Note: the PDK is modified. The flow below ran on ASAP7 with modified .lib files, in which the cells' delays, pin capacitances and power were randomly rescaled. The results are therefore not those of the original ASAP7. The other PDK files (.lef, .gds, wire RC) are unchanged.

### config.mk
export PLATFORM = asap7
export DESIGN_NAME = dmem_arbiter
export DESIGN_NICKNAME = d
export VERILOG_FILES = /design/src/rtl/dmem_arbiter.sv
export SDC_FILE = /design/constraint.sdc
export NUM_CORES = 1
export LEC_CHECK = 0
export BUFFER_PORTS_ARGS = -buffer_cell BUFx2_ASAP7_75t_R
export CAP_MARGIN = 15
export CORE_UTILIZATION = 35
export CORNER = TC
export DETAILED_ROUTE_END_ITERATION = 10
export PLACE_DENSITY = 0.82
export SLEW_MARGIN = 20
export SYNTH_ARGS = -nofsm -noshare
export SYNTH_HDL_FRONTEND = slang
export SYNTH_SLANG_ARGS = --single-unit
export TC_NLDM_LIB_FILES = /design/modified/asap7sc7p5t_AO_RVT_TT_nldm_211120.lib /design/modified/asap7sc7p5t_INVBUF_RVT_TT_nldm_220122.lib /design/modified/asap7sc7p5t_OA_RVT_TT_nldm_211120.lib /design/modified/asap7sc7p5t_SIMPLE_RVT_TT_nldm_211120.lib /design/modified/asap7sc7p5t_SEQ_RVT_TT_nldm_220123.lib
### constraint.sdc
# times in ps, capacitances in fF
create_clock -name clk -period 386 [get_ports clk]
set_clock_uncertainty 15 [all_clocks]
set_input_delay 57.9 -clock clk [delete_from_list [all_inputs] [get_ports clk]]
set_output_delay 57.9 -clock clk [all_outputs]
set_load 2 [all_outputs]
### src/rtl/dmem_arbiter.sv
// dmem_arbiter: arbitrates cpu and debug ports onto one single-port SRAM
// Ports:
//   clk, rst                       clock, synchronous active-high reset
//   cpu_*/dbg_* req,we,be,addr,wdata  requester inputs (req held until granted)
//   cpu_gnt/dbg_gnt                combinational grant, at most one per cycle
//   cpu_rvalid/rdata, dbg_rvalid/rdata  read return, one cycle after a granted read
//   dbg_lock, dbg_owns             debug exclusive-ownership request / status
//   cpu_stall                      cpu_req & ~cpu_gnt
//   mem_en,we,be,addr,wdata,rdata  SRAM port, rdata valid one cycle after a read
module dmem_arbiter #(
  parameter int ADDR_W   = 10,
  parameter int DATA_W   = 32,
  parameter int MAX_WAIT = 4
) (
  input  logic              clk,
  input  logic              rst,
  input  logic              cpu_req,
  input  logic              cpu_we,
  input  logic [3:0]        cpu_be,
  input  logic [ADDR_W-1:0] cpu_addr,
  input  logic [DATA_W-1:0] cpu_wdata,
  output logic              cpu_gnt,
  output logic              cpu_rvalid,
  output logic [DATA_W-1:0] cpu_rdata,
  output logic              cpu_stall,
  input  logic              dbg_req,
  input  logic              dbg_we,
  input  logic [3:0]        dbg_be,
  input  logic [ADDR_W-1:0] dbg_addr,
  input  logic [DATA_W-1:0] dbg_wdata,
  output logic              dbg_gnt,
  output logic              dbg_rvalid,
  output logic [DATA_W-1:0] dbg_rdata,
  input  logic              dbg_lock,
  output logic              dbg_owns,
  output logic              mem_en,
  output logic              mem_we,
  output logic [3:0]        mem_be,
  output logic [ADDR_W-1:0] mem_addr,
  output logic [DATA_W-1:0] mem_wdata,
  input  logic [DATA_W-1:0] mem_rdata
);
  typedef enum logic {NORMAL, DBG_OWN} state_t;
  localparam logic [3:0] WMAX = 4'(MAX_WAIT);
  state_t            r_state, w_state_nxt;
  logic [3:0]        r_wait;
  logic              r_cpu_pend, r_dbg_pend;
  logic              w_dbg_win;
  always_ff @(posedge clk)
    r_state <= rst ? NORMAL : w_state_nxt;
  always_comb
    w_state_nxt = dbg_lock ? DBG_OWN : NORMAL;
  // Grants are masked by rst so nothing reaches the SRAM or the pending tags during reset.
  always_comb begin
    w_dbg_win  = dbg_req & (r_wait == WMAX);
    cpu_gnt    = ~rst & (r_state == NORMAL) & cpu_req & ~w_dbg_win;
    dbg_gnt    = ~rst & dbg_req & ((r_state == DBG_OWN) | w_dbg_win | ~cpu_req);
    dbg_owns   = ~rst & (r_state == DBG_OWN);
    cpu_stall  = ~rst & cpu_req & ~cpu_gnt;
    mem_en     = cpu_gnt | dbg_gnt;
    mem_we     = cpu_gnt ? cpu_we    : dbg_gnt & dbg_we;
    mem_be     = cpu_gnt ? cpu_be    : dbg_gnt ? dbg_be    : '0;
    mem_addr   = cpu_gnt ? cpu_addr  : dbg_gnt ? dbg_addr  : '0;
    mem_wdata  = cpu_gnt ? cpu_wdata : dbg_gnt ? dbg_wdata : '0;
    cpu_rvalid = ~rst & r_cpu_pend;
    dbg_rvalid = ~rst & r_dbg_pend;
    cpu_rdata  = cpu_rvalid ? mem_rdata : '0;
    dbg_rdata  = dbg_rvalid ? mem_rdata : '0;
  end
  always_ff @(posedge clk)
    if (rst | ~dbg_req | dbg_gnt)
      r_wait <= '0;
    else if (r_wait != WMAX)
      r_wait <= r_wait + 4'd1;
  // Owner tags follow the grant, so returns route correctly across lock changes.
  always_ff @(posedge clk) begin
    r_cpu_pend <= cpu_gnt & ~cpu_we;
    r_dbg_pend <= dbg_gnt & ~dbg_we;
  end
endmodule

### asap7_excerpts/config.mk
# From asap7/config.mk (excerpt)
# The design's config.mk overrides what is set with ?=.
export DONT_USE_CELLS          = *x1p*_ASAP7* *xp*_ASAP7*
export DONT_USE_CELLS          += SDF* ICG*
export IO_PLACER_H             ?= M4
export IO_PLACER_V             ?= M5
export PLACE_DENSITY ?= 0.60
export MIN_ROUTING_LAYER       ?= M2
export MIN_CLK_ROUTING_LAYER   ?= M4
export MAX_ROUTING_LAYER       ?= M7
### asap7_excerpts/tech.lef
# From asap7/lef/asap7_tech_1x_201209.lef (excerpt)
LAYER M1
  TYPE ROUTING ;
  DIRECTION VERTICAL ;
  PITCH 0.036 ;
  WIDTH 0.018 ;
END M1
LAYER M2
  TYPE ROUTING ;
  DIRECTION HORIZONTAL ;
  WIDTH 0.018 ;
  PITCH 0.045 0.036 ;
END M2
LAYER M3
  TYPE ROUTING ;
  DIRECTION VERTICAL ;
  PITCH 0.036 ;
  WIDTH 0.018 ;
END M3
LAYER M4
  TYPE ROUTING ;
  DIRECTION HORIZONTAL ;
  PITCH 0.048 ;
  WIDTH 0.024 ;
END M4
LAYER M5
  TYPE ROUTING ;
  DIRECTION VERTICAL ;
  PITCH 0.048 ;
  WIDTH 0.024 ;
END M5
LAYER M6
  TYPE ROUTING ;
  DIRECTION HORIZONTAL ;
  PITCH 0.064 ;
  WIDTH 0.032 ;
END M6
LAYER M7
  TYPE ROUTING ;
  DIRECTION VERTICAL ;
  PITCH 0.064 ;
  WIDTH 0.032 ;
  TYPE ROUTING ;
  DIRECTION VERTICAL ;
END M7
# From asap7/lef/asap7sc7p5t_28_R_1x_220121a.lef (excerpt)
SITE asap7sc7p5t
  CLASS CORE ;
  SIZE 0.054 BY 0.270 ;
END asap7sc7p5t
### asap7_excerpts/setRC.tcl
# From asap7/setRC.tcl (excerpt)
# Resistance in kohm and capacitance in fF, per um of wire. Final timing uses extracted values instead.
set_layer_rc -layer M2 -resistance 4.62311E-02 -capacitance 1.84542E-01
set_layer_rc -layer M3 -resistance 3.63251E-02 -capacitance 1.53955E-01
set_layer_rc -layer M4 -resistance 2.03083E-02 -capacitance 1.89434E-01
set_layer_rc -layer M5 -resistance 1.93005E-02 -capacitance 1.71593E-01
set_layer_rc -layer M6 -resistance 1.18619E-02 -capacitance 1.76146E-01
set_layer_rc -layer M7 -resistance 1.25311E-02 -capacitance 1.47030E-01
set_wire_rc -signal -resistance 3.23151E-02 -capacitance 1.73323E-01
set_wire_rc -clock -resistance 5.13971E-02 -capacitance 1.44549E-01
### asap7_excerpts/modified/cells.lib
/* Modified .lib (not the original ASAP7 values) */
/* An excerpt, not the whole library; the values are the modified ones that the flow read. It holds,
   for a selection of cell families, the type with the most instances after synthesis of run 1. Some
   cells of the worst setup path after layout of run 1 are included. Delay tables are given for some
   arcs of that path, cut to the rows and columns near its slews and loads. Where several tables fit
   an arc's edges, the slowest sets its delay; tables that set no delay on this path are left out.
   The other tables are samples, cut to their first index points. Units and nominal conditions, the
   same in each file, are given once. Other cells, attributes and tables are omitted. */
/* /design/modified/asap7sc7p5t_AO_RVT_TT_nldm_211120.lib (modified) */
library (asap7sc7p5t_AO_RVT_TT_nldm_211120) {
  delay_model : table_lookup;
  capacitive_load_unit (1,ff);
  leakage_power_unit : "1pW";
  time_unit : "1ps";
  voltage_unit : "1V";
  nom_voltage : 0.7;
  lu_table_template (delay_template_7x7_x1) {
    variable_1 : input_net_transition;
    variable_2 : total_output_net_capacitance;
  }
  power_lut_template (power_template_7x7_x1) {
    variable_1 : input_transition_time;
    variable_2 : total_output_net_capacitance;
  }
  cell (AO21x2_ASAP7_75t_R) {
    area : 0.10206;
    leakage_power () {
      value : 278.585;
    }
    pin (Y) {
      direction : output;
      function : "(A1 * A2) + (B)";
      max_capacitance : 92.16;
      timing () {
        related_pin : "B";
        timing_sense : positive_unate;
        timing_type : combinational;
        when : "(!A1 * A2)";
        cell_rise (delay_template_7x7_x1) {
          index_1 ("10, 20, 40");
          index_2 ("1.44, 2.88");
          values ( \
            "9.59607, 11.408", \
            "11.381, 13.1784", \
            "14.1747, 15.9567" \
          );
        }
      }
      internal_power () {
        related_pin : "B";
        when : "(!A1 * !A2)";
        rise_power (power_template_7x7_x1) {
          index_1 ("5, 10, 20");
          index_2 ("1.44, 2.88");
          values ( \
            "0.145337, 0.152573", \
            "0.142238, 0.149134", \
            "0.13711, 0.141785" \
          );
        }
      }
    }
    pin (A1) {
      direction : input;
      capacitance : 0.478452;
    }
    pin (A2) {
      direction : input;
      capacitance : 0.491748;
    }
    pin (B) {
      direction : input;
      capacitance : 0.492304;
    }
  }
}
/* /design/modified/asap7sc7p5t_INVBUF_RVT_TT_nldm_220122.lib (modified) */
library (asap7sc7p5t_INVBUF_RVT_TT_nldm_211120) {
  lu_table_template (delay_template_7x7_x1) {
    variable_1 : input_net_transition;
    variable_2 : total_output_net_capacitance;
  }
  cell (BUFx2_ASAP7_75t_R) {
    area : 0.0729;
    leakage_power () {
      value : 143.247;
    }
    pin (Y) {
      direction : output;
      function : "A";
      max_capacitance : 92.16;
      timing () {
        related_pin : "A";
        timing_sense : positive_unate;
        timing_type : combinational;
        cell_rise (delay_template_7x7_x1) {
          index_1 ("5, 10, 20");
          index_2 ("1.44, 2.88");
          values ( \
            "13.3685, 15.9859", \
            "14.7718, 17.3342", \
            "17.322, 19.9017" \
          );
        }
        cell_fall (delay_template_7x7_x1) {
          index_1 ("5, 10");
          index_2 ("2.88, 5.76, 11.52");
          values ( \
            "16.7838, 20.8888, 28.4378", \
            "18.1153, 22.2207, 29.7701" \
          );
        }
      }
    }
    pin (A) {
      direction : input;
      capacitance : 0.454137;
    }
  }
  cell (INVx1_ASAP7_75t_R) {
    area : 0.04374;
    leakage_power () {
      value : 78.7846;
    }
    pin (Y) {
      direction : output;
      function : "!A";
      max_capacitance : 46.08;
    }
    pin (A) {
      direction : input;
      capacitance : 0.452547;
    }
  }
  cell (INVx4_ASAP7_75t_R) {
    area : 0.08748;
    pin (Y) {
      direction : output;
      function : "!A";
      max_capacitance : 184.32;
      timing () {
        related_pin : "A";
        timing_sense : negative_unate;
        timing_type : combinational;
        cell_rise (delay_template_7x7_x1) {
          index_1 ("10, 20, 40");
          index_2 ("23.04, 46.08");
          values ( \
            "22.5961, 40.6957", \
            "25.6755, 43.7549", \
            "31.6694, 49.6828" \
          );
        }
      }
    }
    pin (A) {
      direction : input;
      capacitance : 1.70561;
    }
  }
}
/* /design/modified/asap7sc7p5t_OA_RVT_TT_nldm_211120.lib (modified) */
library (asap7sc7p5t_OA_RVT_TT_nldm_211120) {
  lu_table_template (delay_template_7x7_x1) {
    variable_1 : input_net_transition;
    variable_2 : total_output_net_capacitance;
  }
  cell (OAI21x1_ASAP7_75t_R) {
    area : 0.11664;
    leakage_power () {
      value : 109.266;
    }
    pin (Y) {
      direction : output;
      function : "(!A1 * !A2) + (!B)";
      max_capacitance : 46.08;
      timing () {
        related_pin : "A1";
        timing_sense : negative_unate;
        timing_type : combinational;
        cell_rise (delay_template_7x7_x1) {
          index_1 ("5, 10, 20");
          index_2 ("0.72, 1.44");
          values ( \
            "9.81502, 12.5223", \
            "11.2562, 13.9907", \
            "14.2454, 17.1218" \
          );
        }
      }
    }
    pin (A1) {
      direction : input;
      capacitance : 0.94554;
    }
    pin (A2) {
      direction : input;
      capacitance : 0.809622;
    }
    pin (B) {
      direction : input;
      capacitance : 1.06309;
    }
  }
}
/* /design/modified/asap7sc7p5t_SIMPLE_RVT_TT_nldm_211120.lib (modified) */
library (asap7sc7p5t_SIMPLE_RVT_TT_nldm_211120) {
  lu_table_template (delay_template_7x7_x1) {
    variable_1 : input_net_transition;
    variable_2 : total_output_net_capacitance;
  }
  power_lut_template (power_template_7x7_x1) {
    variable_1 : input_transition_time;
    variable_2 : total_output_net_capacitance;
  }
  cell (AND2x2_ASAP7_75t_R) {
    area : 0.08748;
    leakage_power () {
      value : 191.726;
    }
    pin (Y) {
      direction : output;
      function : "(A * B)";
      max_capacitance : 92.16;
      internal_power () {
        related_pin : "B";
        rise_power (power_template_7x7_x1) {
          index_1 ("5, 10, 20");
          index_2 ("1.44, 2.88");
          values ( \
            "0.157587, 0.164722", \
            "0.154544, 0.1616", \
            "0.149061, 0.153156" \
          );
        }
      }
    }
    pin (A) {
      direction : input;
      capacitance : 0.391494;
    }
    pin (B) {
      direction : input;
      capacitance : 0.426321;
    }
  }
  cell (AND2x4_ASAP7_75t_R) {
    area : 0.1458;
    pin (Y) {
      direction : output;
      function : "(A * B)";
      max_capacitance : 184.32;
      timing () {
        related_pin : "A";
        timing_sense : positive_unate;
        timing_type : combinational;
        cell_rise (delay_template_7x7_x1) {
          index_1 ("20, 40, 80");
          index_2 ("23.04, 46.08, 92.16");
          values ( \
            "37.5182, 57.0694, 95.9709", \
            "40.9015, 60.4426, 99.3531", \
            "45.6844, 65.3132, 104.259" \
          );
        }
      }
    }
    pin (A) {
      direction : input;
      capacitance : 0.828484;
    }
    pin (B) {
      direction : input;
      capacitance : 0.798998;
    }
  }
  cell (AND3x1_ASAP7_75t_R) {
    area : 0.08748;
    pin (Y) {
      direction : output;
      function : "(A * B * C)";
      max_capacitance : 46.08;
      timing () {
        related_pin : "C";
        timing_sense : positive_unate;
        timing_type : combinational;
        cell_rise (delay_template_7x7_x1) {
          index_1 ("80, 160");
          index_2 ("0.72, 1.44, 2.88");
          values ( \
            "28.3749, 31.6935, 37.3579", \
            "33.7264, 37.2185, 43.0308" \
          );
        }
      }
    }
    pin (A) {
      direction : input;
      capacitance : 0.477702;
    }
    pin (B) {
      direction : input;
      capacitance : 0.447942;
    }
    pin (C) {
      direction : input;
      capacitance : 0.447355;
    }
  }
  cell (NAND2x1_ASAP7_75t_R) {
    area : 0.08748;
    leakage_power () {
      value : 94.8849;
    }
    pin (Y) {
      direction : output;
      function : "(!A) + (!B)";
      max_capacitance : 46.08;
      timing () {
        related_pin : "A";
        timing_sense : negative_unate;
        timing_type : combinational;
        cell_rise (delay_template_7x7_x1) {
          index_1 ("5, 10");
          index_2 ("0.72, 1.44, 2.88");
          values ( \
            "6.4338, 8.27161, 11.8561", \
            "7.49735, 9.39548, 12.968" \
          );
        }
      }
    }
    pin (A) {
      direction : input;
      capacitance : 0.841656;
    }
    pin (B) {
      direction : input;
      capacitance : 0.841781;
    }
  }
  cell (NOR2x1_ASAP7_75t_R) {
    area : 0.08748;
    leakage_power () {
      value : 99.296;
    }
    pin (Y) {
      direction : output;
      function : "(!A * !B)";
      max_capacitance : 46.08;
      timing () {
        related_pin : "A";
        timing_sense : negative_unate;
        timing_type : combinational;
        cell_rise (delay_template_7x7_x1) {
          index_1 ("5, 10");
          index_2 ("0.72, 1.44");
          values ( \
            "6.64724, 8.65669", \
            "7.72415, 9.74946" \
          );
        }
      }
    }
    pin (A) {
      direction : input;
      capacitance : 1.00136;
    }
    pin (B) {
      direction : input;
      capacitance : 1.01718;
    }
  }
  cell (OR3x1_ASAP7_75t_R) {
    area : 0.08748;
    leakage_power () {
      value : 110.641;
    }
    pin (Y) {
      direction : output;
      function : "(A) + (B) + (C)";
      max_capacitance : 46.08;
      timing () {
        related_pin : "A";
        timing_sense : positive_unate;
        timing_type : combinational;
        cell_rise (delay_template_7x7_x1) {
          index_1 ("5, 10");
          index_2 ("0.72, 1.44, 2.88");
          values ( \
            "8.11587, 9.98265, 13.5302", \
            "9.13804, 11.0013, 14.5545" \
          );
        }
      }
    }
    pin (A) {
      direction : input;
      capacitance : 0.508698;
    }
    pin (B) {
      direction : input;
      capacitance : 0.475633;
    }
    pin (C) {
      direction : input;
      capacitance : 0.475879;
    }
  }
  cell (XOR2x2_ASAP7_75t_R) {
    area : 0.16038;
    leakage_power () {
      value : 315.869;
    }
    pin (Y) {
      direction : output;
      function : "(A * !B) + (!A * B)";
      max_capacitance : 92.16;
      timing () {
        related_pin : "A";
        timing_sense : positive_unate;
        timing_type : combinational;
        when : "!B";
        cell_rise (delay_template_7x7_x1) {
          index_1 ("5, 10");
          index_2 ("1.44, 2.88, 5.76");
          values ( \
            "19.2618, 22.5285, 28.1271", \
            "20.2705, 23.5349, 29.1334" \
          );
        }
      }
    }
    pin (A) {
      direction : input;
      capacitance : 0.699836;
    }
    pin (B) {
      direction : input;
      capacitance : 0.738744;
    }
  }
}
/* /design/modified/asap7sc7p5t_SEQ_RVT_TT_nldm_220123.lib (modified) */
library (asap7sc7p5t_SEQ_RVT_TT_nldm_220123) {
  lu_table_template (delay_template_7x7) {
    variable_1 : input_net_transition;
    variable_2 : total_output_net_capacitance;
  }
  power_lut_template (passive_power_template_7x1) {
    variable_1 : input_transition_time;
  }
  cell (DFFHQNx1_ASAP7_75t_R) {
    area : 0.2916;
    leakage_power () {
      value : 307.848;
    }
    pin (QN) {
      direction : output;
      function : "IQN";
      max_capacitance : 46.08;
      timing () {
        related_pin : "CLK";
        timing_sense : non_unate;
        timing_type : rising_edge;
        cell_rise (delay_template_7x7) {
          index_1 ("5, 10");
          index_2 ("0.72, 1.44");
          values ( \
            "33.2888, 36.7485", \
            "34.514, 37.9777" \
          );
        }
      }
    }
    pin (CLK) {
      direction : input;
      capacitance : 0.474736;
      internal_power () {
        when : "(!D * !QN)";
        fall_power (passive_power_template_7x1) {
          index_1 ("5, 10, 20");
          values ( \
            "0.602529, 0.598925, 0.592731" \
          );
        }
      }
    }
    pin (D) {
      direction : input;
      capacitance : 0.558822;
    }
    ff (IQN,IQNN) {
      clocked_on : "CLK";
      next_state : "!D";
    }
  }
}
Results with the modified .lib:
Word-level counts from Yosys, hierarchy flattened. Index checks and enable logic that the tools add are counted.

Logic and storage cells: 44. Bits in latches: 0. Memory bits (writable): 0. Register bits after elaboration: 7. ROM bits: 0. Memories kept: 0. Output and inout bits: 118.

Div/mod/pow operators: 0. $mul: 0. $add $sub $neg: 1. Reduce and logical (&&, ||, !) cells: 0. Eq/ne operators: 2. Shift operators: 0. Bitwise operators: 27. $lt $le $gt $ge: 0. Muxes and demuxes: 10.

Operators by type and width (number): 32-bit 2-to-1 mux (4); 10-bit 2-to-1 mux (2); 1-bit bitwise AND (14); 4-bit 2-to-1 mux (2); 1-bit NOT (8); 1-bit bitwise OR (5); 4-bit by 1-bit adder with 4-bit output (second input constant) (1); 4-bit by 3-bit == test with 1-bit output (second input constant) (1); 4-bit by 3-bit inequality test with 1-bit output (second input constant) (1); 1-bit 2-to-1 mux (2).

Depth between registers and ports, before layout. Gate-level depths: netlist of run 1.

Depth in word-level cells: 7. Gate-level depth with buffers: 6. Mapped depth without buffers: 4.

Worst setup path before layout of run 1. No wires, ideal clock.

Kind: input-to-output. Start: in rst. End: out mem_wdata[10]. Buffers on the path: 2. Cell stages on the path: 6. Data arrival time: 147.3 ps. Slack: 165.8 ps. Path through: BUFx6f -> INVx4 -> AND2x4 -> BUFx2 -> AND3x1 -> AO21x2.

Word-level cells in the longest chain between the ends: 5. Elaborated cells between the ends (all ways): 8.

RTL lines: from (decl) (RTL line 16) `input logic rst,`; 1-bit NOT (*) (RTL line 56, 57); 1-bit bitwise AND, on equally long branches (2 in series) (RTL line 57, 56); 32-bit 2-to-1 mux or 1-bit bitwise AND (tied branches) (RTL line 64, 56); 32-bit 2-to-1 mux (*) (RTL line 64) `mem_wdata = cpu_gnt ? cpu_wdata : dbg_gnt ? dbg_wdata : '0;`; to (decl) (RTL line 40) `output logic [DATA_W-1:0] mem_wdata,`.

Every way passes the cells marked *; elsewhere a longest branch is shown, timed or not.

Worst setup path after layout of run 1.
Start: in rst. End: out mem_addr[2].

Word-level cells in the longest chain between the ends: 5. Elaborated cells between the ends (all ways): 8.

RTL lines: 1-bit NOT (*) (RTL line 56, 57); 1-bit bitwise AND, on equally long branches (2 in series) (RTL line 57, 56); 10-bit 2-to-1 mux or 1-bit bitwise AND (tied branches) (RTL line 63, 56); 10-bit 2-to-1 mux (*) (RTL line 63) `mem_addr = cpu_gnt ? cpu_addr : dbg_gnt ? dbg_addr : '0;`; to (decl) (RTL line 39) `output logic [ADDR_W-1:0] mem_addr,`.

Marks and branches as above.

Use of the excerpt's cells after synthesis of run 1.
Instances and area: AND2x2 (number 114, area of all instances 9.973 um^2); AND3x1 (number 50, area of all instances 4.374 um^2); AO21x2 (number 44, area of all instances 4.491 um^2); BUFx2 (number 17, area of all instances 1.239 um^2); DFFHQNx1 (number 7, area of all instances 2.041 um^2); AND2x4 (number 4, area of all instances 0.583 um^2); NOR2x1 (number 4, area of all instances 0.350 um^2); INVx1 (number 3, area of all instances 0.131 um^2); XOR2x2 (number 2, area of all instances 0.321 um^2); NAND2x1 (number 2, area of all instances 0.175 um^2); OR3x1 (number 2, area of all instances 0.175 um^2); OAI21x1 (number 1, area of all instances 0.117 um^2); INVx4 (number 1, area of all instances 0.087 um^2); types not in the excerpt (9) (number 19, area of all instances 2.756 um^2); all cells (number 270, area of all instances 26.813 um^2).

Worst setup path after layout of run 1, arc by arc. Extracted parasitics: loads include the wires, and delays are computed at the effective capacitance, not at the whole load.

Kind: input-to-output. Input arrival: 57.9 ps.

Arcs: BUFx2 (pins A to Y, edges fall to fall, input wire delay 0.1 ps, slew at the input 0.2 ps, fanout 6, load 6.73 fF, arc delay 20.4 ps); INVx4 (pins A to Y, edges fall to rise, input wire delay 0.8 ps, slew at the input 22.5 ps, fanout 51, load 27.75 fF, arc delay 23.7 ps); AND2x4 (pins A to Y, edges rise to rise, input wire delay 5.6 ps, slew at the input 59.5 ps, fanout 53, load 31.23 fF, arc delay 44.4 ps); AND3x1 (pins C to Y, edges rise to rise, input wire delay 14.5 ps, slew at the input 80.9 ps, fanout 1, load 0.66 fF, arc delay 28.1 ps); AO21x2 (pins B to Y, edges rise to rise, input wire delay 0.1 ps, slew at the input 11.8 ps, fanout 1, load 0.61 fF, arc delay 8.9 ps); BUFx2 (pins A to Y, edges rise to rise, input wire delay 0.0 ps, slew at the input 5.5 ps, fanout 1, load 2.26 fF, arc delay 14.9 ps).

Data arrival time: 219.5 ps. Data required time: 313.1 ps. Slack: 93.6 ps.

Results with the modified .lib:
==> results, run 1 <==
- The cell area that synthesis handed to floorplanning was 26.8 um^2.
- The flow ran to the end, and the final reports show no timing, DRC or antenna violations.
- The via count of the first global-routing pass is 3,212.
- The cell-internal power is 0.0000817 W.
- The number of cells on the worst reg-to-reg path is 3.
- The detailed-placement wirelength estimate is 880 um.
- The wire length of the first global-routing pass is 1.54 mm.
- The total via count in the routed design is 3,309.
- The number of nets with antenna violations after detailed routing is 0.
- The number of hold violations in the final report is 0.
- For this run, the number of Yosys warnings is 1.
- In this run the post-CTS setup repair buffer count came out at 0.
- Summed over all cells, the static leakage comes to 61.2 nW.
- The final cell area excluding filler cells is 44.5 um^2.
- Data on the critical path is required at its endpoint by 313 ps.
- In this run the tightest slew margin relative to its limit is 0.621.
- The critical path start-end classification is input pin to primary output.
- The number of pins with negative max-slew slack in the final report is 0.
- Across every metal layer, demand over resource in global routing totals 0.103.
- The detailed router finished its first iteration with 103 violations.
- Max-cap violations in this run came to 0.
- The largest net degree at the start of global routing is 54.
- The total clock sinks is 7.
- IR analysis of the VDD net gives a maximum drop of 1.06 mV.
- The area inside the core boundary is 75.1 um^2.
- The H-tree depth is 1.
- After clock tree synthesis, the clock-pin slew on the worst setup and hold paths is 12 ps.
- Synthesis produced 270 cells.
- In this run the tool buffered the top-level ports with 248 buffer cells.
- In this run the worst path has a maximum fanout of 53.
- The launch point of the worst reg-to-reg path is r_wait[0].
- The power density of the placed cells is 2780 nW/um^2.
- For flop-to-flop paths, the worst setup slack is 223 ps.
- In this run the worst hold path is classified as input pin to flop.
- At the later pin of the worst-skew pair, clock insertion delay measures 28 ps.
- The post-cts sizing count is 0.
- The routed via count divided by cell count is 5.92.
- The top cell types in the final layout, fill and taps aside, are BUFx2_ASAP7_75t_R, AND2x2_ASAP7_75t_R, AND3x1_ASAP7_75t_R.
- In this run the mean area of a mapped cell was 0.0993 um^2.
- The net count of the finished layout is 627.
- Of the cells placed in the final design, the portion with a size suffix greater than 1 is 0.855.
- The starting density of the core is 0.357.
- The slew of the pin with the lowest slew margin is 121 ps.
- The completed layout was analyzed and its total power is 0.000124 W.
- The portion of total power attributed to combinational logic is 0.649.
- The endpoint of the worst register-to-register path is r_dbg_pend.
- Compared with the post-synthesis result, the final layout area differs by 66.0%.
- The most critical setup path has its startpoint at rst.
- The I/O pin count is 249.
- Summed over all nets, the switching power comes to 0.0000419 W.
- The number of filler instances in the final layout is 457.
- The worst hold path depth is 3.
- The remaining global-route overflow is 0.
- The part of the cycle the worst path needs is 0.758.
- The sort of element at the start of the critical path is an input pin.
- At the end of routability-driven placement, the weighted congestion stood at 0.579.
- The synthesized design contains 7 register bits.
- The share of the Yosys chip area taken by registers is 0.0761.
- The average detailed-routed wire length per instance is 1.86 um.
- The floorplan has 32 rows.
- For the worst setup path, the data arrival time is 220 ps.
- Buffers inserted during clock tree synthesis total 3.
- The cell chosen for the clock root is BUFx2_ASAP7_75t_R.
- The most common cell after layout, fill and taps aside is BUFx2_ASAP7_75t_R.
- The count of unresolved DRC violations after routing is 0.
- The first detailed-routing pass ran for 4 iterations.
- The die covers 116 um^2.
- The category of the worst setup path capture point is a primary output.
- The clock tree from TritonCTS is done.
- The fraction of power consumed by the clock network is 0.159.
- The upper clock frequency limit is 3420 MHz.
- Measured along the y axis, the die boundary spans 10.8 um.
- Following the worst setup path forward leads to its endpoint at mem_addr[2].
- Setup repair after global routing left no endpoint under its margin.
- The number of diodes is 0.
- The die is 10.8 um wide.
- Setup violations remaining at the end of the flow were counted as 0.
- The multi-input combinational cells in the finished layout cover a total of 22.0 um^2.
- The total negative setup slack is 0 ps.
- Once layout is complete, the utilization of the core stands at 0.592.
- Synthesis instantiated 22 different standard cells from the library.
- The final period demand of the worst path is 292 ps.
- Of the total power, the share spent switching nets is 0.339.
- The wire length reported by the detailed router is 1.04 mm.
- After clock tree synthesis, the flow added hold-fix buffers numbering 0.
- The post-detailed-placement cell area is 44.2 um^2.
- The sequential share of power is 0.192.
- The hold slack is 29.5 ps.
- The clock passes through at most 2 buffers.
- The area taken by flip-flops and latches is 2.04 um^2.
- The net count after synthesis is 401.
-- synth_stat cells, drive strengths merged --
master  instances  area [um^2]
XOR2            2        0.321
AND5            1        0.292
AND2          118         10.6
OR3             2        0.175
BUF            27         2.58
OA21            1        0.102
NOR2            4        0.350
NAND3           1        0.292
NAND2           2        0.175
AO21           47         4.75
DFFHQN          7         2.04
INV             4        0.219
AND3           50         4.37
OAI21           1        0.117
AND4            2        0.233
AO31            1        0.233
-- final cells by class --
class | count | share of cell area
inverter | 4 | 0.00491
tap | 64 | 0.0419
clock buffer | 4 | 0.00721
multi-input combinational | 232 | 0.494
sequential | 7 | 0.0459
timing repair buffer | 248 | 0.406
-- layer usage --
| layer | wire length [um] | global-route usage |
|---|---|---|
| M7 | 0 | 0 |
| M6 | 0 | 0 |
| M5 | 122 | 0.0548 |
| M4 | 176 | 0.0610 |
| M3 | 414 | 0.183 |
| M2 | 327 | 0.211 |
-- worst min path at each step --
stage / from / to / slack, ps
after global placement: r_wait[0] / r_wait[0] / 37
final: cpu_we / r_cpu_pend / 29
after detailed placement: r_wait[0] / r_wait[0] / 38
after floorplan: r_wait[0] / r_wait[0] / 35
after CTS: cpu_we / r_cpu_pend / 29
after global routing: cpu_we / r_cpu_pend / 29
-- critical path: stages --
cell                delay (ps)
BUFx2_ASAP7_75t_R           20
INVx4_ASAP7_75t_R           24
AND2x4_ASAP7_75t_R          44
AND3x1_ASAP7_75t_R          28
AO21x2_ASAP7_75t_R           9
BUFx2_ASAP7_75t_R           15
-- power by group through the flow --
stage | logic, W | registers, W | clock network [W]
CTS | 0.0000806 | 0.0000238 | 0.0000197
floorplan | 0.0000477 | 0.0000243 | 0
global route | 0.0000842 | 0.0000238 | 0.0000205
detailed placement | 0.0000804 | 0.0000243 | 0
global placement | 0.0000797 | 0.0000243 | 0
finish | 0.0000803 | 0.0000238 | 0.0000196
-- cell families (layout without fill, tap and decap cells) --
| kind of cell | count (synthesis) | after routing | synth area share |
|---|---|---|---|
| xor+xnor | 2 | 2 | 0.0120 |
| compound gates | 50 | 50 | 0.194 |
| simple gates | 180 | 180 | 0.613 |
| flops | 7 | 7 | 0.0761 |
| buf+inv | 31 | 256 | 0.104 |
-- through the flow --
stage / setup WS, ps / std cells
2_1_floorplan: 166 / 270
3_3_place_gp: 104 / 555
3_5_place_dp: 102 / 555
4_1_cts: 101 / 559
5_1_grt: 88.5 / 559
6_report: 93.6 / 559
-- sequential cells by signal (all words and copies together) (netlist names) --
signal / cells
r_wait: 4
r_cpu_pend: 1
r_state: 1
r_dbg_pend: 1
Power figures use the tool's default switching activity.
==> run 2: changes to the inputs <==
Settings changed: CORE_UTILIZATION 35 to 33, PLACE_DENSITY 0.82 to 0.81.
Clock period 386 ps to 240 ps, I/O delays scaled along.
Results with the modified .lib:
==> run 2 against run 1 <==
Clock-buffer cell count is the same. Power rose by 63%. Global-route usage shrank 0.058 points. Non-clock buffer count up 5. Final cell count rose by 1.6%. Largest cell class unchanged. Highest routed layer unchanged.
==> results, run 2 (same netlist as run 1, synthesis figures left out) <==
- The flow ran to the end, and the final reports show no timing, DRC or antenna violations.
- The number of nets with antenna violations after detailed routing is 0 (unchanged).
- The net switching share of the total power is 0.337 (-0.00126).
- The part of the cycle the worst path needs is 0.963.
- The cell-internal power was 0.000134 W (+63%).
- The total area of multi-input combinational cells is 22.4 um^2 (+1.9%).
- The portion of total power attributed to combinational logic was 0.657 (+0.008).
- The cell sitting at the root of the clock tree is a BUFx2_ASAP7_75t_R.
- The total negative setup slack is 0 ps (unchanged).
- The combined global-route utilization of all metal layers came to 0.102 (-0.000578).
- Based on the critical path, the design can be clocked at up to 4330 MHz.
- The flip-flop count of the largest register after layout was 4 (unchanged).
- The count of unresolved DRC violations after routing is 0 (unchanged).
- The average detailed-routed wire length per instance was 1.93 um (+3.4%).
- The number of nets in the layout was 634 (+1.1%).
- The worst path needs 231 ps of the cycle, external delays included.
- The net switching power was 0.0000681 W (+62%).
- The area taken by flip-flops and latches is 2.04 um^2 (unchanged).
- The slew of the pin with the lowest slew margin is 81.4 ps (-39.9 ps).
- The post-detailed-placement cell area is 44.7 um^2 (+1.3%).
- The wire length of the first global-routing pass came to 1.63 mm (+5.8%).
- The total clock sinks is 7 (unchanged).
- The hold-fix buffer count after cts is 0 (unchanged).
- The arrival time of the worst setup path came to 180 ps (-39 ps).
- The full die area is 121 um^2 (+4.9%).
- The largest net degree at the start of global routing is 54 (unchanged).
- The power density of the placed cells is 4440 nW/um^2 (+60%).
- The remaining global-route overflow is 0 (unchanged).
- The maximum fanout along the worst path is 26 (-51%).
- The final cell area excluding filler cells was 45.5 um^2 (+2.2%).
- The number of hold violations in the final report came to 0 (unchanged).
- The number of diodes came to 0 (unchanged).
- The count of buffers inserted at the top-level ports is 248 (unchanged).
- The number of rows created at floorplan is 33 (+3.1%).
- The x dimension of the die is 11.0 um (+2.4%).
- Leaving out fill and tap cells, the most frequent cell in the layout is BUFx2_ASAP7_75t_R.
- The category of the worst setup path capture point is a primary output.
- The largest register by flop count is r_wait.
- The worst endpoint required time came to 189 ps (-124 ps).
- The detailed-placement wirelength estimate is 894 um (+1.6%).
- The number of filler instances in the final layout is 491 (+7.4%).
- The max capacitance violation total is 0 (unchanged).
- The total via count in the routed design is 3,359 (+1.5%).
- In the layout the commonest cells are BUFx2_ASAP7_75t_R, AND2x2_ASAP7_75t_R, AND3x1_ASAP7_75t_R.
- The via count of the first global-routing pass is 3,317 (+3.3%).
- The fraction of power consumed by the clock network was 0.154 (-0.005).
- The detailed-router iteration count before antenna repair is 2 (-2).
- The number of pins with negative max-slew slack in the final report is 0 (unchanged).
- The maximum VDD drop is 1.44 mV (+36%).
- The sequential share of power was 0.189 (-0.003).
- The overall die height is 11.0 um (+2.4%).
- The hold slack is 6.83 ps (-22.6 ps).
- The clock tree from TritonCTS is done.
- The fraction of layout cells with a size suffix above 1 is 0.859 (+0.00402).
- The slack of the worst reg-to-reg path was 78 ps (-145 ps).
- Setup repair after global routing left no endpoint under its margin.
- The clock-pin slew on the worst setup and hold paths is 11 ps (about the same).
- The relative slew slack was 0.746 (+0.125).
- The area growth from synthesis to layout is 69.6%.
- The area inside the core boundary is 79.9 um^2 (+6.3%).
- The first-iteration detailed-routing DRC count is 71 (-31%).
- The routed via count divided by cell count is 5.91 (about the same).
- The clock buffer count from CTS is 3 (unchanged).
- The setup violation total in the final timing report is 0 (unchanged).
- The wire length reported by the detailed router is 1.10 mm (+5.1%).
- The sort of element at the start of the critical path is a flop.
- The later-pin clock latency in the skew report came to 28 ps (about the same).
- The H-tree depth was 1 (unchanged).
- The starting density of the core is 0.336 (-0.0212).
- The final estimated routing congestion in global placement is 0.578 (-0.16%).
- The I/O pin count is 249 (unchanged).
- The static leakage power came to 62.7 nW (+2.5%).
- The critical path start-end classification is flop to primary output.
- In this run the worst hold path is classified as input pin to flop.
- The buffer levels on the longest clock path is 2 (unchanged).
-- run 2: cell count changes in the layout (fill, tap and decap cells not counted), sizes merged --
cell	previous run	this run
BUF	252	257
AND2	118	119
AO31	1	2
-- run 2: worst max-delay path, cell delays in order, from the launching register on --
cell	delay (ps)
DFFHQNx1_ASAP7_75t_R	45
AND2x4_ASAP7_75t_R	24
AO31x2_ASAP7_75t_R	26
AND3x1_ASAP7_75t_R	27
AO21x2_ASAP7_75t_R	9
BUFx2_ASAP7_75t_R	15
-- run 2: layout make-up --
type / instances / share of cell area
multi-input combinational: 234 / 0.492
timing repair buffer: 253 / 0.408
sequential: 7 / 0.0449
tap: 66 / 0.0423
clock buffer: 4 / 0.00705
inverter: 4 / 0.00513
-- run 2: stage by stage --
| step | total power (W) | worst slack (ps) | util | instances |
|---|---|---|---|---|
| after floorplan | 0.000116 | 56.4 | - | 270 |
| after global placement | 0.000169 | 21.9 | 0.560 | 562 |
| after detailed placement | 0.000170 | 19.9 | 0.560 | 562 |
| after CTS | 0.000202 | 4.38 | 0.567 | 567 |
| after global routing | 0.000210 | 0.00427 | 0.569 | 568 |
| final | 0.000202 | 8.90 | 0.569 | 568 |
-- run 2: power by group through the flow --
stage          registers (W)   logic, W  clock network, W
2_1_floorplan      0.0000390  0.0000766                 0
3_3_place_gp       0.0000389   0.000130                 0
3_5_place_dp       0.0000390   0.000131                 0
4_1_cts            0.0000381   0.000132         0.0000317
5_1_grt            0.0000381   0.000139         0.0000333
6_report           0.0000381   0.000133         0.0000310
-- run 2: per-layer routing --
layer	routed length [um]	part of all wire	GRT usage	vias to the layer above
M1	-	-	-	1356
M2	359	0.33	0.210	1523
M3	457	0.42	0.183	326
M4	155	0.14	0.0512	154
M5	122	0.11	0.0615	0
M6	0	0	0	0
M7	0	0	0	-
-- run 2: timing repair --
action | in CTS | in global routing
endpoints found under the setup margin | 47 | 47
pin swaps | 1 | 0
setup buffers | 0 | 0
gates resized for setup | 0 | 2
gates cloned | 1 | 1
-- run 2: path summary, 6_finish.rpt --
check	from	to	cells past startpoint
hold reg to reg	r_wait[0]	r_wait[0]	2
hold / removal	cpu_we	r_cpu_pend	3
setup / recovery	r_wait[1]	mem_wdata[3]	5
setup reg to reg	r_wait[1]	r_cpu_pend	5
==> run 3: changes to the inputs <==
--- a/config.mk
+++ b/config.mk
@@ -11,4 +11,5 @@
 export CORNER = TC
 export DETAILED_ROUTE_END_ITERATION = 10
+export GPL_TIMING_DRIVEN = 0
 export PLACE_DENSITY = 0.81
 export SLEW_MARGIN = 20
==> constraint.sdc (replaced) <==
# times in ps, capacitances in fF
create_clock -name clk -period 240 [get_ports clk]
set_clock_uncertainty 15 [all_clocks]
set_input_delay 12 -clock clk [delete_from_list [all_inputs] [get_ports clk]]
set_output_delay 12 -clock clk [all_outputs]
set_load 2 [all_outputs]
Results with the modified .lib:
==> run 3 against run 2 <==
Critical path depth is 1 higher. Clock power is 5% higher. Power is 5.5% higher. Fmax is 7.3% higher. Sequential power hardly changed. Via count is 3.2% higher. Final area is 4.8% higher. Final cell count is 4.8% higher. Routed wire length is 0.27% higher. Sequential share of layout area is 0.20 points lower. Utilization is 2.7 points higher. Critical endpoint is now mem_wdata[11]. Largest power group unchanged. Highest routed layer unchanged.
==> results, run 3 (same netlist as run 1, synthesis figures left out) <==
- The later-pin clock latency in the skew report is 28 ps (about the same).
- The arrival time of the worst setup path is 188 ps (+8 ps).
- The routed via count divided by cell count is 5.82 (-1.5%).
- The largest net degree at the start of global routing is 11 (-80%).
- The starting density of the core is 0.336 (unchanged).
- The fraction of layout cells with a size suffix above 1 is 0.864 (+0.00533).
- The hold path startpoint is cpu_req.
- The worst endpoint required time was 213 ps (+24 ps).
- The worst hold path depth is 3 (unchanged).
- The endpoint identified for the worst register-to-register timing path is r_cpu_pend.
- The max capacitance violation total is 0 (unchanged).
- The cell-internal power was 0.000142 W (+6.0%).
- The upper clock frequency limit is 4640 MHz (+7.3%).
- The detailed-router iteration count before antenna repair was 4 (+2).
- The remaining global-route overflow is 0 (unchanged).
- The number of pins with negative max-slew slack in the final report was 0 (unchanged).
- The via count of the first global-routing pass is 3,480 (+4.9%).
- The net switching share of the total power is 0.334 (-0.00354).
- The detailed-placement wirelength estimate came to 970 um (+8.5%).
- The maximum fanout along the worst path is 10 (-62%).
- Setup repair after global routing left no endpoint under its margin.
- The buffer levels on the longest clock path was 2 (unchanged).
- The setup violation total in the final timing report is 0 (unchanged).
- The final period demand of the worst path is 215 ps (-15.8 ps).
- The overall power of the completed layout came to 0.000213 W (+5.5%).
- The worst setup path is of the flop to primary output kind.
- The type of the most critical hold path is input pin to flop.
- The number of nets in the layout is 661 (+4.3%).
- The wire length of the first global-routing pass is 1.69 mm (+3.7%).
- The launch point of the worst reg-to-reg path is r_wait[0].
- The count of buffers inserted at the top-level ports is 247 (-0.40%).
- The portion of total power attributed to combinational logic is 0.667 (+0.010).
- The category of the worst setup path capture point is a primary output.
- The power density of the placed cells was 4460 nW/um^2 (+0.65%).
- The count of unresolved DRC violations after routing is 0 (unchanged).
- The worst setup path is launched from a flop.
- The clock tree from TritonCTS is done.
- The slack of the worst reg-to-reg path is 64 ps (-14 ps).
- The sequential share of power is 0.179 (-0.010).
- The combined global-route utilization of all metal layers is 0.106 (+0.00312).
- The number of diodes came to 0 (unchanged).
- The overall die height is 11.0 um (unchanged).
- For hold timing, the worst endpoint is r_wait[1].
- The full die area is 121 um^2 (unchanged).
- The x dimension of the die is 11.0 um (unchanged).
- The relative slew slack is 0.896 (+0.150).
- The number of buffers inserted by post-CTS setup repair is 0 (unchanged).
- The largest register by flop count is r_wait.
- The maximum VDD drop is 1.83 mV (+27%).
- The number of rows created at floorplan came to 33 (unchanged).
- The final estimated routing congestion in global placement came to 0.553 (-4.4%).
- The cell chosen for the clock root is BUFx2_ASAP7_75t_R.
- The number of nets with antenna violations after detailed routing was 0 (unchanged).
- The net switching power was 0.0000710 W (+4.4%).
- The library cell used most frequently in the layout, excluding fill and tap cells, is BUFx2_ASAP7_75t_R.
- The fraction of power consumed by the clock network was 0.154 (about the same).
- The clock buffer count from CTS came to 3 (unchanged).
- The run finished with clean final reports.
- The number of hold violations in the final report is 0 (unchanged).
- The flip-flop count of the largest register after layout is 4 (unchanged).
- The area growth from synthesis to layout is 77.7%.
- The total clock sinks came to 7 (unchanged).
- The total negative setup slack is 0 ps (unchanged).
- The part of the cycle the worst path needs came to 0.897 (-0.0659).
- The first-iteration detailed-routing DRC count is 125 (+76%).
- The H-tree depth came to 1 (unchanged).
- The average detailed-routed wire length per instance is 1.85 um (-4.3%).
- The top cell types in the final layout, fill and taps aside, are BUFx2_ASAP7_75t_R, AND2x2_ASAP7_75t_R, AND3x1_ASAP7_75t_R.
- The clock-pin slew on the worst setup and hold paths was 12 ps (about the same).
- The area inside the core boundary is 79.9 um^2 (unchanged).
- The static leakage power was 65.5 nW (+4.4%).
- The wire length reported by the detailed router was 1.10 mm (+0.27%).
- The I/O pin count is 249 (unchanged).
- The total via count in the routed design is 3,465 (+3.2%).
- The slew of the pin with the lowest slew margin is 33.3 ps (-48.1 ps).
- The number of cells on the worst reg-to-reg path is 7 (+2).
## run 3: power groups by stage
stage / Sequential (W) / Combinational [W] / Clock (W)
2_1_floorplan: 0.0000390 / 0.0000766 / 0
3_3_place_gp: 0.0000391 / 0.000139 / 0
3_5_place_dp: 0.0000391 / 0.000140 / 0
4_1_cts: 0.0000382 / 0.000143 / 0.0000327
5_1_grt: 0.0000381 / 0.000149 / 0.0000348
6_report: 0.0000382 / 0.000142 / 0.0000327
## run 3: metal layers
| metal | GRT usage | wire, um | vias to the layer above |
|---|---|---|---|
| M1 | - | - | 1406 |
| M2 | 0.223 | 377 | 1589 |
| M3 | 0.191 | 453 | 318 |
| M4 | 0.0506 | 147 | 152 |
| M5 | 0.0543 | 120 | 0 |
| M6 | 0 | 0 | 0 |
| M7 | 0 | 0 | - |
## run 3: worst max-delay path, stage by stage (launching register included)
cell and delay [ps]:
DFFHQNx1_ASAP7_75t_R 47, AND2x4_ASAP7_75t_R 21, AO31x2_ASAP7_75t_R 16, BUFx2_ASAP7_75t_R 23, AND3x1_ASAP7_75t_R 26, AO21x2_ASAP7_75t_R 9
BUFx2_ASAP7_75t_R 15
## run 3: timing repair
item,CTS,global route
endpoints found under the hold margin,3,0
hold buffers,8,0
gates resized for setup,0,0
## run 3: final cells by class
type                            count  area, um^2
Fill cell                         493        32.2
Buffer                             27        2.58
Multi-Input combinational cell    232        22.0
Inverter                            4       0.219
Tap cell                           66        1.92
Timing Repair Buffer              255        18.6
Clock buffer                        4       0.321
Sequential cell                     7        2.04
## run 3: how the worst max path moves through the flow
stage,from,endpoint,slack (ps),depth (start not counted)
2_1_floorplan,r_wait[0],mem_wdata[10],80,6
3_3_place_gp,r_wait[0],mem_wdata[11],61,6
3_5_place_dp,r_wait[0],mem_wdata[11],57,6
4_1_cts,r_wait[0],mem_wdata[11],26,6
5_1_grt,r_wait[0],mem_wdata[11],18,6
6_report,r_wait[0],mem_wdata[11],25,6
## run 3: metrics by stage
stage	instance area [um^2]	cells	utilization	setup slack, ps	hold WS [ps]
global placement	46.7	583	0.585	60.6	13.3
CTS	47.6	595	0.597	25.9	5.67
floorplan	26.8	270	-	80.4	0.253
detailed placement	46.7	583	0.585	57.5	13.4
finish	47.6	595	0.597	24.7	5.62
global route	47.6	595	0.597	17.5	5.53
